### src/rtl/logic_unit_sequencer_if.sv
// Handshake/operand bundle between ALU control decode and the logic sequencer.
// The zero output exists only when LOGIC_SEQ_ZERO_FLAG_EN is defined.
interface logic_unit_sequencer_if #(
    parameter int WIDTH = 32
);
    logic             start;
    logic [1:0]       op;
    logic [WIDTH-1:0] A;
    logic [WIDTH-1:0] B;
    logic             ready;
    logic             busy;
    logic             done;
    logic [WIDTH-1:0] R;
`ifdef LOGIC_SEQ_ZERO_FLAG_EN
    logic             zero;

    modport master (output start, op, A, B, input ready, busy, done, R, zero);
    modport slave  (input start, op, A, B, output ready, busy, done, R, zero);
`else
    modport master (output start, op, A, B, input ready, busy, done, R);
    modport slave  (input start, op, A, B, output ready, busy, done, R);
`endif
endinterface

### src/rtl/logic_unit_sequencer.sv
// Slice-serial bitwise logic unit: one shared SLICE-bit AND/OR/XOR/NOR cell swept over WIDTH bits.
// Optional zero flag enabled by defining LOGIC_SEQ_ZERO_FLAG_EN.
module logic_unit_sequencer #(
    parameter int WIDTH = 32,
    parameter int SLICE = 4
) (
    input  logic                    clk,
    input  logic                    rst_n,
    logic_unit_sequencer_if.slave   bus
);
    localparam int N     = WIDTH / SLICE;
    localparam int CNT_W = (N > 1) ? $clog2(N) : 1;

    typedef enum logic [1:0] {IDLE, RUN, DONE} state_t;

    state_t           state_q;
    logic [CNT_W-1:0] cnt_q;
    logic [WIDTH-1:0] a_q;
    logic [WIDTH-1:0] b_q;
    logic [1:0]       op_q;
    logic [WIDTH-1:0] r_q;
    logic             ready_q;
    logic             busy_q;
    logic             done_q;
`ifdef LOGIC_SEQ_ZERO_FLAG_EN
    logic [SLICE-1:0] acc_q;
    logic             zero_q;
`endif

    logic [SLICE-1:0] a_slices [N];
    logic [SLICE-1:0] b_slices [N];
    logic [SLICE-1:0] a_sl;
    logic [SLICE-1:0] b_sl;
    logic [SLICE-1:0] cell_d;
    logic             last_slice;

    genvar gi;
    generate
        for (gi = 0; gi < N; gi++) begin : g_slice
            assign a_slices[gi] = a_q[gi*SLICE +: SLICE];
            assign b_slices[gi] = b_q[gi*SLICE +: SLICE];
        end
    endgenerate

    assign a_sl       = a_slices[cnt_q];
    assign b_sl       = b_slices[cnt_q];
    assign last_slice = (cnt_q == CNT_W'(N - 1));

    // The single shared logic cell; slices are independent, so no carry path.
    always_comb begin
        cell_d = '0;
        case (op_q)
            2'b00:   cell_d = a_sl & b_sl;
            2'b01:   cell_d = a_sl | b_sl;
            2'b10:   cell_d = a_sl ^ b_sl;
            default: cell_d = ~(a_sl | b_sl);
        endcase
    end

    always_ff @(posedge clk or negedge rst_n) begin
        if (!rst_n) begin
            state_q <= IDLE;
            cnt_q   <= '0;
            a_q     <= '0;
            b_q     <= '0;
            op_q    <= '0;
            r_q     <= '0;
            ready_q <= 1'b1;
            busy_q  <= 1'b0;
            done_q  <= 1'b0;
`ifdef LOGIC_SEQ_ZERO_FLAG_EN
            acc_q   <= '0;
            zero_q  <= 1'b0;
`endif
        end else begin
            case (state_q)
                IDLE: begin
                    if (bus.start) begin
                        a_q     <= bus.A;
                        b_q     <= bus.B;
                        op_q    <= bus.op;
                        cnt_q   <= '0;
                        state_q <= RUN;
                        ready_q <= 1'b0;
                        busy_q  <= 1'b1;
`ifdef LOGIC_SEQ_ZERO_FLAG_EN
                        acc_q   <= '0;
`endif
                    end
                end
                RUN: begin
                    r_q[SLICE*cnt_q +: SLICE] <= cell_d;
`ifdef LOGIC_SEQ_ZERO_FLAG_EN
                    acc_q <= acc_q | cell_d;
`endif
                    if (last_slice) begin
                        cnt_q   <= '0;
                        state_q <= DONE;
                        busy_q  <= 1'b0;
                        done_q  <= 1'b1;
`ifdef LOGIC_SEQ_ZERO_FLAG_EN
                        // Fold in the final slice here since acc_q has not absorbed it yet.
                        zero_q  <= ~|(acc_q | cell_d);
`endif
                    end else begin
                        cnt_q <= cnt_q + 1'b1;
                    end
                end
                DONE: begin
                    done_q  <= 1'b0;
                    ready_q <= 1'b1;
                    state_q <= IDLE;
                end
                default: begin
                    state_q <= IDLE;
                    ready_q <= 1'b1;
                    busy_q  <= 1'b0;
                    done_q  <= 1'b0;
                end
            endcase
        end
    end

    assign bus.ready = ready_q;
    assign bus.busy  = busy_q;
    assign bus.done  = done_q;
    assign bus.R     = r_q;
`ifdef LOGIC_SEQ_ZERO_FLAG_EN
    assign bus.zero  = zero_q;
`endif

endmodule

### src/flat_wrapper.sv
// flat-port wrapper written by rule: the top's interface ports become plain ports
module logic_unit_sequencer_flat 
#(
    parameter int WIDTH = 32,
    parameter int SLICE = 4
)
  (clk, rst_n, bus_start, bus_op, bus_A, bus_B, bus_ready, bus_busy, bus_done, bus_R);
  logic_unit_sequencer_if #(.WIDTH(WIDTH)) bus_i ();
  input  logic clk;
  input  logic rst_n;
  input wire logic [$bits(bus_i.start)-1:0] bus_start;
  input wire logic [$bits(bus_i.op)-1:0] bus_op;
  input wire logic [$bits(bus_i.A)-1:0] bus_A;
  input wire logic [$bits(bus_i.B)-1:0] bus_B;
  output wire logic [$bits(bus_i.ready)-1:0] bus_ready;
  output wire logic [$bits(bus_i.busy)-1:0] bus_busy;
  output wire logic [$bits(bus_i.done)-1:0] bus_done;
  output wire logic [$bits(bus_i.R)-1:0] bus_R;
  assign bus_i.start = bus_start;
  assign bus_i.op = bus_op;
  assign bus_i.A = bus_A;
  assign bus_i.B = bus_B;
  assign bus_ready = bus_i.ready;
  assign bus_busy = bus_i.busy;
  assign bus_done = bus_i.done;
  assign bus_R = bus_i.R;
  logic_unit_sequencer #(.WIDTH(WIDTH), .SLICE(SLICE)) u_core (.clk(clk), .rst_n(rst_n), .bus(bus_i));
endmodule
### config.mk
export PLATFORM = asap7
export DESIGN_NAME = logic_unit_sequencer_flat
export DESIGN_NICKNAME = d
export VERILOG_FILES = /design/src/rtl/logic_unit_sequencer_if.sv /design/src/rtl/logic_unit_sequencer.sv /design/src/flat_wrapper.sv
export SDC_FILE = /design/constraint.sdc
export NUM_CORES = 1
export LEC_CHECK = 0
export BUFFER_PORTS_ARGS = -buffer_cell BUFx2_ASAP7_75t_R
export CORE_ASPECT_RATIO = 1.5
export CORE_MARGIN = 1
export CORE_UTILIZATION = 45
export CORNER = TC
export DETAILED_ROUTE_END_ITERATION = 7
export PLACE_DENSITY = 0.65
export SYNTH_ARGS = -nofsm -noshare
export SYNTH_HDL_FRONTEND = slang
export SYNTH_SLANG_ARGS = --single-unit
### constraint.sdc
# times in ps, capacitances in fF
create_clock -name clk -period 950 [get_ports clk]
set_clock_uncertainty 15 [all_clocks]
set_input_delay 190 -clock clk [delete_from_list [all_inputs] [get_ports clk]]
set_output_delay 190 -clock clk [all_outputs]
set_load 2 [all_outputs]
==> impl_metrics.prom <==
# TYPE chip_impl_metric gauge
chip_impl_info{name="capturing_element_type_of_the_critical_path",value="flip-flop"} 1
chip_impl_metric{name="timing.hold.worst_path_depth",unit=""} 1
chip_impl_metric{name="cts_max_path_buffers",unit=""} 2
chip_impl_metric{name="num_vias",unit=""} 5240
chip_impl_metric{name="hold-worst-slack",unit="ps"} 42.5
chip_impl_metric{name="synth.avg_cell_area",unit="um2"} 0.142
chip_impl_info{name="path_cells",value="INVx1 > OA211x2 > OR3x1 > AND2x2 > XOR2x2 > AO221x1 > AO21x2"} 1
chip_impl_metric{name="finalHoldViolCount",unit=""} 0
chip_impl_info{name="top_reg_cell_synth",value="DFFASRHQNx1"} 1
chip_impl_metric{name="power_density",unit="nW/um2"} 7720
chip_impl_metric{name="placed_wire_length_estimate",unit="um"} 1140
chip_impl_info{name="worst_r2r_startpoint",value="u_core.cnt_q[0]"} 1
chip_impl_metric{name="core_area",unit="um2"} 175
chip_impl_metric{name="cts.repair.resized",unit=""} 0
chip_impl_metric{name="proportion_of_register_bits_with_asynchronous_set_or_reset_after_synthesis",unit="%"} 100
chip_impl_metric{name="seq_area_frac_synth",unit="%"} 50.4
chip_impl_metric{name="internal",unit="mW"} 0.436
chip_impl_metric{name="post_synth_inst_count",unit=""} 562
chip_impl_metric{name="postCtsSetupBuffers",unit=""} 0
chip_impl_metric{name="fin_nets",unit=""} 812
chip_impl_metric{name="top_level_ports",unit=""} 104
chip_impl_metric{name="final_max_slew_viol_count",unit=""} 69
chip_impl_metric{name="seq_power_share",unit="%"} 37.6
chip_impl_info{name="tritoncts_clock_tree",value="done"} 1
chip_impl_metric{name="route.m3.wl",unit="um"} 833
chip_impl_metric{name="setup_tns",unit="ps"} 0
chip_impl_metric{name="die-height",unit="um"} 18.3
chip_impl_metric{name="cts.clk_slew.worst_paths",unit="ps"} 29
chip_impl_metric{name="timing.reg2reg.worst_path_depth",unit=""} 7
chip_impl_metric{name="floorplan.die_area",unit="um2"} 236
chip_impl_metric{name="combinationalPowerShare",unit="%"} 52.6
chip_impl_metric{name="postRouteAntennaNets",unit=""} 0
chip_impl_metric{name="crit_path_max_fo",unit=""} 24
chip_impl_info{name="criticalPathCategory",value="flip-flop to flip-flop"} 1
chip_impl_metric{name="power.ir.vdd_worst",unit="mV"} 3.47
chip_impl_metric{name="cts_inserted_buffers",unit=""} 9
chip_impl_info{name="slowest_library_cell_on_the_worst_path",value="DFFASRHQNx1"} 1
chip_impl_metric{name="area.growth.synth_to_final",unit="%"} 17.4
chip_impl_metric{name="number_of_distinct_standard_cells_referenced_by_the_synthesized_netlist",unit=""} 25
chip_impl_metric{name="groute.usage.overall",unit="%"} 7.98
chip_impl_metric{name="drt-initial-drc-count",unit=""} 106
chip_impl_metric{name="total_routed_wire_length_on_the_m2_layer",unit="um"} 535
chip_impl_metric{name="cts-hold-fix-buffers",unit=""} 0
chip_impl_info{name="violations_in_the_final_reports",value="max-slew violations"} 1
chip_impl_metric{name="timing.slew.headroom",unit="%"} -27.0
chip_impl_metric{name="gr-total-overflow",unit=""} 0
chip_impl_info{name="critical_path_launch_point_type",value="flip-flop"} 1
chip_impl_metric{name="drt_drc_violations_left",unit=""} 0
chip_impl_metric{name="firstDrtPassIters",unit=""} 4
chip_impl_metric{name="max_stage_delay",unit="ps"} 126
chip_impl_info{name="first_element_of_the_critical_path",value="u_core.cnt_q[0]"} 1
chip_impl_metric{name="gp_routability_congestion",unit=""} 0.543
chip_impl_metric{name="post_route_cells_drive_above_1_share",unit="%"} 26.9
chip_impl_metric{name="cap_violations",unit=""} 0
chip_impl_metric{name="crit_required",unit="ps"} 985
chip_impl_metric{name="m4_wirelength",unit="um"} 99
chip_impl_metric{name="numPortBuffers",unit=""} 103
chip_impl_metric{name="die_width",unit="um"} 12.9
chip_impl_metric{name="netlist_area",unit="um2"} 79.8
chip_impl_info{name="outcome",value="finished with violations"} 1
chip_impl_metric{name="first_global_vias",unit=""} 5092
chip_impl_metric{name="worst_slew_pin_slew",unit="ps"} 406
chip_impl_metric{name="power_leakage",unit="nW"} 55.3
chip_impl_metric{name="finalCriticalPeriod",unit="ps"} 504
chip_impl_metric{name="power.net_switching",unit="mW"} 0.287
chip_impl_info{name="clock_tree.root_cell",value="BUFx4"} 1
chip_impl_metric{name="yosys_warnings",unit=""} 1
chip_impl_metric{name="grt_pass1_wl",unit="um"} 2470
chip_impl_metric{name="ys_seq_elements",unit=""} 106
chip_impl_metric{name="clock_sink_count",unit=""} 106
chip_impl_info{name="worst_hold_path_type",value="flip-flop to flip-flop"} 1
chip_impl_metric{name="setup-violations-final",unit=""} 0
chip_impl_metric{name="clkPwrFrac",unit="%"} 9.8
chip_impl_metric{name="critPathArrivalTime",unit="ps"} 539
chip_impl_metric{name="initial_utilization",unit="%"} 45.6
chip_impl_metric{name="clkLatencyLatePin",unit="ps"} 67
chip_impl_metric{name="antenna_cells",unit=""} 0
chip_impl_metric{name="pin_count_of_the_biggest_net_entering_global_routing",unit=""} 135
chip_impl_metric{name="post-route-cell-area",unit="um2"} 93.6
chip_impl_metric{name="clock.fmax",unit="GHz"} 1.98
chip_impl_metric{name="fin_crit_sh",unit="%"} 53.0
chip_impl_metric{name="routed_wirelength",unit="um"} 1530
chip_impl_info{name="layout_common_cells",value="DFFASRHQNx1, TIEHIx1, BUFx2, NOR2x1, INVx1"} 1
chip_impl_metric{name="swShare",unit="%"} 39.7
chip_impl_info{name="rsz0062_at_grt",value="false"} 1
chip_impl_metric{name="detail_route.wl_per_cell",unit="um"} 1.77
chip_impl_metric{name="post_dp_cell_area",unit="um2"} 91.9
chip_impl_info{name="hold_path_startpoint",value="u_core.bus.ready"} 1
chip_impl_metric{name="ctsHtreeMaxLevel",unit=""} 3
chip_impl_metric{name="routed_vias_inst",unit=""} 6.04
chip_impl_metric{name="placement_rows",unit=""} 60
[registers in the layout (all words and copies together), names as in the netlist]
| signal | count |
|---|---|
| u_core.a_q | 32 |
| u_core.b_q | 32 |
| u_core.bus.R | 32 |
| u_core.bus.busy | 1 |
| u_core.bus.done | 1 |
| u_core.bus.ready | 1 |
| u_core.cnt_q | 3 |
| u_core.op_q | 2 |
| u_core.state_q | 2 |
[metal layers]
layer | share of wire (%) | vias up | global-route usage, %
M2 | 35 | 2853 | 16.7
M1 | - | 2069 | -
M7 | 0 | - | 0
M4 | 6.5 | 60 | 2.18
M3 | 54 | 258 | 17.2
M6 | 0 | 0 | 0
M5 | 4.2 | 0 | 2.89
[cells in the mapped netlist (all sizes together) (3+ instances only)]
master | instances | area share (%)
DFFASRHQN | 106 | 50
AO21 | 100 | 12
NOR2 | 99 | 11
INV | 75 | 4.1
BUF | 41 | 4.7
NAND2 | 36 | 3.9
OA211 | 32 | 4.7
OR3 | 19 | 2.1
AND3 | 13 | 1.4
AND2 | 9 | 0.99
AO221 | 8 | 1.5
AOI22 | 4 | 0.73
OA21 | 4 | 0.51
OAI21 | 4 | 0.59
XNOR2 | 3 | 0.66
[kinds of logic after synthesis]
kind of cell / after synthesis / share of synthesized area (%)
flip-flops: 106 / 50.4
AND/OR/NAND/NOR: 178 / 19.5
buffers and inverters: 116 / 8.81
other: 1 / 0.0548
AO/OA/AOI/OAI: 157 / 20.4
XOR/XNOR: 4 / 0.859
[power groups by stage]
stage / Clock [mW] / Sequential, mW / Combinational (mW)
finish: 0.0710 / 0.272 / 0.380
global route: 0.0757 / 0.276 / 0.399
CTS: 0.0725 / 0.272 / 0.380
detailed placement: 0 / 0.276 / 0.379
global placement: 0 / 0.276 / 0.375
floorplan: 0 / 0.262 / 0.358
[critical path, delay by kind of cell, from the launching register on]
kind | cells | cell delay [ps]
buffers and inverters | 1 | 96
xor gates and xnor gates | 1 | 32
DFF | 1 | 126
AOI/OAI and AO/OA | 3 | 151
and+or+nand+nor | 2 | 65
[worst paths after layout]
| check | slack (ps) | end |
|---|---|---|
| min in group asynchronous | 123 | u_core.b_q[10] |
| max in group asynchronous | 635 | u_core.bus.ready |
| worst min-delay path | 42 | u_core.bus.ready |
| worst max register to register | 446 | u_core.bus.R[27] |
| worst min register to register | 42 | u_core.bus.ready |
| worst max-delay path | 446 | u_core.bus.R[27] |
[final cells by class]
cell class | count | area (um2)
Tie cell | 106 | 4.64
Clock buffer | 12 | 1.40
Timing Repair Buffer | 106 | 7.84
Fill cell | 980 | 81.4
Sequential cell | 106 | 40.2
Multi-Input combinational cell | 339 | 32.5
Inverter | 75 | 3.28
Tap cell | 120 | 3.50
Clock inverter | 3 | 0.262
[stage by stage]
step	setup WS (ps)	power, mW	cells	utilization [%]
final	446	0.723	867	53.5
after global routing	422	0.751	867	53.5
after CTS	447	0.725	867	53.5
after detailed placement	452	0.655	852	52.6
after global placement	458	0.650	852	52.6
after floorplan	584	0.619	667	-
No activity file was read; power rests on OpenSTA's default activity.
